===== src/rtl/diaosi_types_pkg.sv =====
// Shared types for the pipeline controller: FSM state encoding and the bundle
// of stage-latch enable/flush controls.
package diaosi_types_pkg;

  localparam int unsigned REG_W = 5;

  typedef enum logic [1:0] {
    RUN   = 2'b00,
    DWAIT = 2'b01,
    HALT  = 2'b10
  } pctrl_state_t;

  typedef struct packed {
    logic pc_en;
    logic if_dc_en;
    logic if_dc_flush;
    logic dc_ex_en;
    logic dc_ex_flush;
    logic ex_mem_en;
    logic ex_mem_flush;
    logic mem_wb_en;
  } pctrl_ctl_t;

  // Every enable set to en and every flush set to fl.
  function automatic pctrl_ctl_t ctl_uniform(input logic en, input logic fl);
    pctrl_ctl_t c;
    c.pc_en        = en;
    c.if_dc_en     = en;
    c.if_dc_flush  = fl;
    c.dc_ex_en     = en;
    c.dc_ex_flush  = fl;
    c.ex_mem_en    = en;
    c.ex_mem_flush = fl;
    c.mem_wb_en    = en;
    return c;
  endfunction

endpackage


===== src/rtl/hazard_detect.sv =====
// Load-use hazard detection: a load in EX whose destination feeds an
// instruction currently in decode.
module hazard_detect
  import diaosi_types_pkg::*;
(
  input  logic             ex_dren,
  input  logic [REG_W-1:0] ex_wsel,
  input  logic [REG_W-1:0] dc_rs,
  input  logic [REG_W-1:0] dc_rt,
  input  logic             dc_uses_rt,
  output logic             loaduse
);

  logic dest_live_s;
  logic rs_match_s;
  logic rt_match_s;

  // Register zero is hardwired, so a load targeting it never creates a hazard.
  assign dest_live_s = ex_dren & (ex_wsel != {REG_W{1'b0}});
  assign rs_match_s  = (ex_wsel == dc_rs);
  assign rt_match_s  = dc_uses_rt & (ex_wsel == dc_rt);
  assign loaduse     = dest_live_s & (rs_match_s | rt_match_s);

endmodule


===== src/rtl/pipeline_ctrl.sv =====
// Five-stage pipeline stall/flush controller with RUN/DWAIT/HALT FSM.
// Optional saturating performance counters enabled by macro PIPE_PERF_CNT_EN.
module pipeline_ctrl
  import diaosi_types_pkg::*;
#(
  parameter int CNT_W = 32
) (
  input  logic             CLK,
  input  logic             RST,
  input  logic             ihit,
  input  logic             dhit,
  input  logic             mem_dren,
  input  logic             mem_dwen,
  input  logic             mem_halt,
  input  logic             mem_redirect,
  input  logic             ex_dren,
  input  logic [REG_W-1:0] ex_wsel,
  input  logic [REG_W-1:0] dc_rs,
  input  logic [REG_W-1:0] dc_rt,
  input  logic             dc_uses_rt,
  output logic             pc_en,
  output logic             if_dc_en,
  output logic             if_dc_flush,
  output logic             dc_ex_en,
  output logic             dc_ex_flush,
  output logic             ex_mem_en,
  output logic             ex_mem_flush,
  output logic             mem_wb_en,
  output logic             halted,
  output logic [CNT_W-1:0] stall_cnt,
  output logic [CNT_W-1:0] flush_cnt
);

  pctrl_state_t state_q;
  pctrl_state_t state_d;
  pctrl_ctl_t   ctl_s;
  logic         dstall_s;
  logic         loaduse_s;
  logic         active_s;

  hazard_detect u_hazard (
    .ex_dren    (ex_dren),
    .ex_wsel    (ex_wsel),
    .dc_rs      (dc_rs),
    .dc_rt      (dc_rt),
    .dc_uses_rt (dc_uses_rt),
    .loaduse    (loaduse_s)
  );

  assign dstall_s = (mem_dren | mem_dwen) & ~dhit;
  assign active_s = ~RST & ((state_q == RUN) | (state_q == DWAIT));

  // State register.
  always_ff @(posedge CLK) begin
    if (RST) begin
      state_q <= RUN;
    end else begin
      state_q <= state_d;
    end
  end

  // Next state and latch controls, highest-priority hazard first.
  always_comb begin
    state_d = state_q;
    ctl_s   = ctl_uniform(1'b1, 1'b0);
    if (RST) begin
      state_d = RUN;
      ctl_s   = ctl_uniform(1'b0, 1'b1);
    end else begin
      case (state_q)
        HALT: begin
          state_d = HALT;
          ctl_s   = ctl_uniform(1'b0, 1'b0);
        end
        RUN, DWAIT: begin
          if (dstall_s) begin
            state_d = DWAIT;
            ctl_s   = ctl_uniform(1'b0, 1'b0);
          end else if (mem_halt) begin
            // Let the halting instruction retire into WB, freeze everything else.
            state_d         = HALT;
            ctl_s           = ctl_uniform(1'b0, 1'b0);
            ctl_s.mem_wb_en = 1'b1;
          end else if (mem_redirect) begin
            state_d = RUN;
            ctl_s   = ctl_uniform(1'b1, 1'b1);
          end else if (loaduse_s) begin
            state_d           = RUN;
            ctl_s             = ctl_uniform(1'b1, 1'b0);
            ctl_s.pc_en       = 1'b0;
            ctl_s.if_dc_en    = 1'b0;
            ctl_s.dc_ex_flush = 1'b1;
          end else if (!ihit) begin
            state_d           = RUN;
            ctl_s             = ctl_uniform(1'b1, 1'b0);
            ctl_s.pc_en       = 1'b0;
            ctl_s.if_dc_flush = 1'b1;
          end else begin
            state_d = RUN;
            ctl_s   = ctl_uniform(1'b1, 1'b0);
          end
        end
        default: begin
          // Unreachable encoding: freeze for this cycle and recover to RUN.
          state_d = RUN;
          ctl_s   = ctl_uniform(1'b0, 1'b0);
        end
      endcase
    end
  end

  assign pc_en        = ctl_s.pc_en;
  assign if_dc_en     = ctl_s.if_dc_en;
  assign if_dc_flush  = ctl_s.if_dc_flush;
  assign dc_ex_en     = ctl_s.dc_ex_en;
  assign dc_ex_flush  = ctl_s.dc_ex_flush;
  assign ex_mem_en    = ctl_s.ex_mem_en;
  assign ex_mem_flush = ctl_s.ex_mem_flush;
  assign mem_wb_en    = ctl_s.mem_wb_en;
  assign halted       = ~RST & (state_q == HALT);

`ifdef PIPE_PERF_CNT_EN
  localparam logic [CNT_W-1:0] CNT_ONE = {{(CNT_W-1){1'b0}}, 1'b1};

  logic [CNT_W-1:0] stall_cnt_q;
  logic [CNT_W-1:0] stall_cnt_d;
  logic [CNT_W-1:0] flush_cnt_q;
  logic [CNT_W-1:0] flush_cnt_d;
  logic             stall_inc_s;
  logic             flush_inc_s;

  function automatic logic [CNT_W-1:0] sat_inc(input logic [CNT_W-1:0] v);
    if (&v) begin
      return v;
    end else begin
      return v + CNT_ONE;
    end
  endfunction

  assign stall_inc_s = active_s & ~ctl_s.pc_en;
  assign flush_inc_s = active_s & ~dstall_s & ~mem_halt & mem_redirect;

  // Saturating next values for both counters.
  always_comb begin
    stall_cnt_d = stall_cnt_q;
    flush_cnt_d = flush_cnt_q;
    if (stall_inc_s) begin
      stall_cnt_d = sat_inc(stall_cnt_q);
    end else begin
      stall_cnt_d = stall_cnt_q;
    end
    if (flush_inc_s) begin
      flush_cnt_d = sat_inc(flush_cnt_q);
    end else begin
      flush_cnt_d = flush_cnt_q;
    end
  end

  // Counter registers.
  always_ff @(posedge CLK) begin
    if (RST) begin
      stall_cnt_q <= {CNT_W{1'b0}};
      flush_cnt_q <= {CNT_W{1'b0}};
    end else begin
      stall_cnt_q <= stall_cnt_d;
      flush_cnt_q <= flush_cnt_d;
    end
  end

  assign stall_cnt = stall_cnt_q;
  assign flush_cnt = flush_cnt_q;
`else
  logic unused_active_s;
  assign unused_active_s = active_s;
  assign stall_cnt       = {CNT_W{1'b0}};
  assign flush_cnt       = {CNT_W{1'b0}};
`endif

endmodule

===== config.mk =====
export PLATFORM = ihp-sg13g2
export DESIGN_NAME = pipeline_ctrl
export DESIGN_NICKNAME = d
export VERILOG_FILES = /design/src/rtl/diaosi_types_pkg.sv /design/src/rtl/hazard_detect.sv /design/src/rtl/pipeline_ctrl.sv
export SDC_FILE = /design/constraint.sdc
export NUM_CORES = 1
export LEC_CHECK = 0
export BUFFER_PORTS_ARGS = -buffer_cell sg13g2_buf_2
export CORE_AREA = 17 17 80 83
export DETAILED_ROUTE_END_ITERATION = 8
export DIE_AREA = 0 0 97 100
export PLACE_DENSITY_LB_ADDON = 0.25
export SLEW_MARGIN = 20
export SYNTH_ARGS = -nofsm -noshare
export SYNTH_HDL_FRONTEND = slang
export SYNTH_SLANG_ARGS = --single-unit
export TNS_END_PERCENT = 20

===== constraint.sdc =====
create_clock -name CLK -period 1.6 [get_ports CLK]
set_clock_uncertainty 0.2 [all_clocks]
set_input_delay 0.32 -clock CLK [delete_from_list [all_inputs] [get_ports CLK]]
set_output_delay 0.32 -clock CLK [all_outputs]
set_load 0.01 [all_outputs]

==> results.py, run 1 <==
metrics = {
    "yosys": {
        "synth_comb_area_leader": "buffers and inverters",
        "yosys.area_share.simple_pct": 15.3,
        "synth.top_cells.by_area": "buf_1 (47%), xor2_1 (13%), dfrbpq_1 (9.7%)",
        "synth_most_common_cell": "buf_1",
        "netlist.area_leader.share_pct": 46.7,
        "synth_common_cells": "buf_1 (65), xor2_1 (9), nor2_1 (5)",
        "ys_ff_latch": 2,
        "ys_types": 20,
        "yosys.area.top_type": "buf_1",
        "yosys_warnings": 1,
        "seq_area_frac_synth_pct": 9.70,
        "syn_area_per_cell_um2": 9.45,
        "synth_xor_area_share_pct": 14.4,
        "synth_ff_type": "dfrbpq_1",
        "synth_compound_area_share_pct": 10.4,
        "syn_area_mm2": 0.00101,
        "syn_inst": 107,
        "synth.mux.area_fraction_pct": 0,
    },
    "finish": {
        "diodes": 0,
        "top_regs": "state_q x2",
        "drive_gt1_share_pct": 29.1,
        "largest_register_ffs": 2,
        "area_growth_pct": 44.7,
        "final_nets": 175,
        "largest_register": "state_q",
    },
    "route": {
        "via_count": 510,
        "wl_per_cell_um": 22.6,
        "routed_via_density": 3.45,
        "dr.pass1.iters": 4,
        "drcViolationCount": 0,
        "drt_iter0_drc": 27,
        "antenna_left": 0,
        "wirelength_um": 3350,
    },
    "power_and_ir_drop": {
        "power_mw": 0.249,
        "irDropWorstVdd_mv": 0.832,
        "pwr_density_cell_mw_per_mm2": 170,
        "p_int_mw": 0.158,
        "p_seq_share_pct": 29.7,
        "clockPowerShare_pct": 21.4,
        "pwr-share-comb_pct": 48.9,
        "p_sw_share_pct": 36.4,
        "switching_power_mw": 0.0906,
        "total_leakage_power_nw": 150,
    },
    "timing": {
        "hold_viol_final": 0,
        "worst_pin_slew_ns": 0.205,
        "period_needed_ns": 1.65,
        "drv_slew": 0,
        "relSlewSlack_pct": 91.8,
        "holdWs_ns": 0.0823,
        "fin_crit_sh_pct": 103,
        "drv_fanout": 0,
        "setup_violations": 4,
        "rsz0062_at_grt": "true",
        "worst_slack_ns": -0.0511,
        "max_freq_mhz": 606,
    },
    "floorplan": {
        "rows": 16,
        "die_w_um": 97,
        "core_mm2": 0.00377,
        "start_util_pct": 26.8,
        "taps": 0,
        "die_y_um": 100,
        "die_area_mm2": 0.00970,
        "io_pins": 98,
    },
    "place": {
        "io_buffers": 33,
        "dpl.hpwl_um": 2990,
        "place.gp.congestion": 0.561,
    },
    "global_routing": {
        "grt.overflow.total": 0,
        "grt_antenna_before_repair": 0,
        "grt_pass1_wl_um": 4460,
        "gr-usage-all-layers_pct": 4.52,
        "grt_pass1_vias": 599,
        "grt_max_degree": 8,
    },
    "cts": {
        "cts-root-buf": "buf_2",
        "hold_buffers": 0,
        "clk_pin_slew_worst_paths_ns": 0.02,
        "clockBufferDepth": 2,
        "cts_sinks": 2,
        "numCtsBuffers": 3,
        "cts_tree": "built",
        "clk_latency_ns": 0.13,
        "htreeDepth": 1,
    },
    "setup_path": {
        "cp-end-kind": "output pin",
        "slowest_delay_ns": 0.16,
        "start_kind": "input port",
        "critPathArrivalTime_ns": 1.13,
        "cp_max_fo": 4,
        "rrSetupSlack_ns": 0.79,
        "required_ns": 1.08,
        "critical-path-top-delay-family": "compound AO/OA/AOI/OAI gates",
        "crit_slowest_cell": "a22oi_1",
        "cp.buffers_inverters": 2,
        "crit_chain": "buf_16, xor2_1, nor4_2, a22oi_1, o21ai_1, a21o_1, buf_2",
        "path_class": "in -> out",
    },
    "status": {
        "violations": "negative setup slack",
        "outcome": "finished, violations left",
    },
    "run": {
        "drv_cap": 0,
    },
    "hold_path": {
        "min_path_type": "reg -> reg",
    },
}
-- worst register-to-register path, stage delays in order (launching register included) --
cell	delay, ns
dfrbpq_1	0.19
inv_1	0.04
nor3_1	0.15
a21o_1	0.11
-- final cells by class --
cell class	instances	area [um^2]
Inverter	4	21.8
Tie cell	66	479
Timing Repair Buffer	39	421
Multi-Input combinational cell	34	415
Clock buffer	3	27.2
Fill cell	253	2310
Sequential cell	2	98.0
-- repair_timing --
action / in CTS / in global routing
pin swaps: 13 / 6
setup buffers: 3 / 0
endpoints found under the setup margin: 3 / 4
gates resized for setup: 5 / 2
-- per-stage QoR --
step / utilization, % / cell area [um^2] / setup TNS, ns / worst slack [ns] / std cells
4_1_cts: 38.1 / 1440 / -0.0902 / -0.0458 / 148
2_1_floorplan: - / 1480 / 0 / 0.155 / 171
6_report: 38.8 / 1460 / -0.126 / -0.0511 / 148
3_3_place_gp: 35.1 / 1320 / -0.0995 / -0.0442 / 142
3_5_place_dp: 35.1 / 1320 / -0.131 / -0.0576 / 142
5_1_grt: 38.8 / 1460 / -0.464 / -0.128 / 148
-- cells by family (layout without fill, tap and decap cells) --
kind of cell | Yosys count | in the layout
compound gates | 10 | 10
xor+xnor | 10 | 10
buf+inv | 69 | 46
flops | 2 | 2
other cells | 2 | 66
simple gates | 14 | 14
-- power by group through the flow --
stage	sequential [mW]	clock [mW]	combinational [mW]
6_report	0.0739	0.0534	0.122
3_5_place_dp	0.0744	0	0.102
4_1_cts	0.0739	0.0552	0.111
3_3_place_gp	0.0744	0	0.102
5_1_grt	0.0743	0.0603	0.135
2_1_floorplan	0.0742	0	0.0926
-- path summary, 6_finish.rpt --
kind | depth (start not counted) | to | from
setup / recovery | 7 | dc_ex_flush | ex_wsel[1]
hold / removal | 1 | state_q[0]$_SDFF_PP0_ | state_q[1]$_SDFF_PP0_
setup reg to reg | 3 | state_q[1]$_SDFF_PP0_ | state_q[1]$_SDFF_PP0_
hold reg to reg | 1 | state_q[0]$_SDFF_PP0_ | state_q[1]$_SDFF_PP0_
-- cell usage in the layout, fill, tap and decap left out --
| cell type | count |
|---|---|
| a21o_1 | 2 |
| a21oi_1 | 2 |
| a221oi_1 | 1 |
| a22oi_1 | 1 |
| and2_1 | 1 |
| buf_1 | 3 |
| buf_16 | 2 |
| buf_2 | 37 |
| dfrbpq_1 | 2 |
| inv_1 | 4 |
| nand2b_1 | 1 |
| nor2_1 | 5 |
| nor3_1 | 1 |
| nor3_2 | 2 |
| nor4_1 | 1 |
| nor4_2 | 2 |
| o21ai_1 | 4 |
| or4_1 | 1 |
| tiehi | 2 |
| tielo | 64 |
| xnor2_1 | 1 |
| xor2_1 | 9 |
-- metal layers --
| metal | routed length, um | vias to the layer above | track usage, % |
|---|---|---|---|
| Metal1 | - | 292 | - |
| Metal2 | 1880 | 218 | 11.9 |
| Metal3 | 1460 | 0 | 6.91 |
| Metal4 | 0 | 0 | 0 |
| Metal5 | 0 | - | 0 |
Power figures use the tool's default switching activity.
==> run 2: changes to the inputs <==
--- a/config.mk
+++ b/config.mk
@@ -6,12 +6,11 @@
 export NUM_CORES = 1
 export LEC_CHECK = 0
 export BUFFER_PORTS_ARGS = -buffer_cell sg13g2_buf_2
-export CORE_AREA = 17 17 80 83
+export CORE_AREA = 20 20 83 86
 export DETAILED_ROUTE_END_ITERATION = 8
-export DIE_AREA = 0 0 97 100
+export DIE_AREA = 0 0 103 106
 export PLACE_DENSITY_LB_ADDON = 0.25
 export SLEW_MARGIN = 20
 export SYNTH_ARGS = -nofsm -noshare
 export SYNTH_HDL_FRONTEND = slang
 export SYNTH_SLANG_ARGS = --single-unit
-export TNS_END_PERCENT = 20
==> results.py, run 2 (synthesis results as in run 1) <==
metrics = {
    "status": {
        "outcome": "finished, violations left",
        "violations": "negative setup slack",
    },
    "place": {
        "io_buffers": 33,
        "dpl.hpwl_um": 3320,
        "place.gp.congestion": 0.567,
        "place_area_mm2": 0.00132,
        "placed_cells": 142,
    },
    "setup_path": {
        "critPathArrivalTime_ns": 1.14,
        "cp-end-kind": "output pin",
        "slowest_delay_ns": 0.15,
        "required_ns": 1.08,
        "start_kind": "input port",
        "crit_slowest_cell": "nor4_2",
        "cp_max_fo": 4,
        "path_class": "in -> out",
        "crit_chain": "buf_16, xor2_1, nor4_2, a22oi_1, buf_1, o21ai_1, a21oi_1, buf_2",
    },
    "timing": {
        "drv_fanout": 0,
        "holdWs_ns": 0.0851,
        "drv_slew": 0,
        "hold_viol_final": 0,
        "max_freq_mhz": 604,
        "worst_slack_ns": -0.0553,
        "setup_violations": 4,
        "relSlewSlack_pct": 93.4,
        "rsz0062_at_grt": "true",
        "fin_crit_sh_pct": 103,
        "period_needed_ns": 1.66,
        "worst_pin_slew_ns": 0.165,
    },
    "finish": {
        "largest_register": "state_q",
        "fillers": 248,
        "diodes": 0,
        "seqCellArea_um2": 98.0,
        "drive_gt1_share_pct": 28.0,
        "final_common_cell": "tielo",
        "final_nets": 177,
        "fin_cells": 150,
        "area_growth_pct": 51.5,
        "fin_area_mm2": 0.00153,
        "top_regs": "state_q x2",
        "largest_register_ffs": 2,
        "multi_input_comb_area_um2": 405,
        "final_cell_mix": "tielo (64), buf_2 (34), xor2_1 (9)",
    },
    "global_routing": {
        "gr-usage-all-layers_pct": 4.36,
        "grt.overflow.total": 0,
        "grt_antenna_before_repair": 0,
        "grt_pass1_vias": 617,
        "grt_use_metal2_pct": 11.3,
        "grt_pass1_wl_um": 4850,
        "use_metal4_pct": 0,
        "grtUsagemetal3_pct": 6.85,
        "busiest_layer": "Metal2",
        "grt_max_degree": 8,
    },
    "floorplan": {
        "start_util_pct": 26.8,
        "core_mm2": 0.00377,
        "die_y_um": 106,
        "io_pins": 98,
        "die_area_mm2": 0.0109,
        "rows": 16,
        "taps": 0,
        "die_w_um": 103,
    },
    "power_and_ir_drop": {
        "irDropWorstVdd_mv": 1.24,
        "pwr_density_cell_mw_per_mm2": 168,
        "total_leakage_power_nw": 148,
    },
    "cts": {
        "clk_latency_ns": 0.13,
        "cts_sinks": 2,
        "clk_pin_slew_worst_paths_ns": 0.02,
        "htreeDepth": 1,
        "cts-root-buf": "buf_2",
        "cts_tree": "built",
        "numCtsBuffers": 3,
        "clockBufferDepth": 2,
    },
    "run": {
        "drv_cap": 0,
    },
    "route": {
        "wl_per_cell_um": 24.3,
        "dr.pass1.iters": 4,
        "wl_metal3_um": 1610,
        "routed_via_density": 3.52,
        "wirelength_um": 3650,
        "antenna_left": 0,
        "drt_iter0_drc": 23,
        "wl_metal2_um": 2040,
        "dr_wl_metal4_um": 3,
        "drcViolationCount": 0,
        "via_count": 528,
    },
    "hold_path": {
        "min_path_type": "reg -> reg",
    },
}
run 2: power breakdown:
part           internal, mW  switching (mW)
clock                0.0363          0.0163
combinational        0.0573          0.0737
sequential           0.0725         0.00136
total                 0.166          0.0914
run 2: routing by layer:
layer	share of wire, %	vias up
Metal1	-	297
Metal3	44	2
Metal5	0	-
Metal4	0.082	0
Metal2	56	229
run 2: what timing repair did:
action                     CTS  global route
setup endpoints to repair    3             5
resized for setup            8             2
hold buffers                 0             0
setup buffers                3             2
pin swaps                   12             7
run 2: worst max-delay path, delay by kind of cell:
family,cells,cell delay [ns]
compound gates,3,0.31
xor+xnor,1,0.10
buf+inv,3,0.26
simple gates,1,0.15
run 2: final cells by class:
type                            instances  area share [%]
Multi-Input combinational cell         34            26.4
Inverter                                4            1.42
Tie cell                               66            31.3
Timing Repair Buffer                   41            32.7
Clock buffer                            3            1.78
Sequential cell                         2            6.40
run 2: worst paths after layout:
kind | startpoint | endpoint | slack [ns] | cells after the start
hold / removal | state_q[1]$_SDFF_PP0_ | state_q[0]$_SDFF_PP0_ | 0.09 | 1
setup reg to reg | state_q[1]$_SDFF_PP0_ | state_q[1]$_SDFF_PP0_ | 0.79 | 3
hold reg to reg | state_q[1]$_SDFF_PP0_ | state_q[0]$_SDFF_PP0_ | 0.09 | 1
setup / recovery | dc_rt[0] | pc_en | -0.06 | 8
run 2: metrics by stage:
stage | setup WS, ns | total power [mW] | utilization, % | setup TNS, ns
5_1_grt | -0.103 | 0.277 | 40.6 | -0.366
6_report | -0.0553 | 0.258 | 40.6 | -0.131
4_1_cts | -0.0614 | 0.248 | 39.8 | -0.157
3_3_place_gp | -0.0437 | 0.177 | 35.1 | -0.0968
3_5_place_dp | -0.0733 | 0.178 | 35.1 | -0.136
2_1_floorplan | 0.155 | 0.167 | - | 0
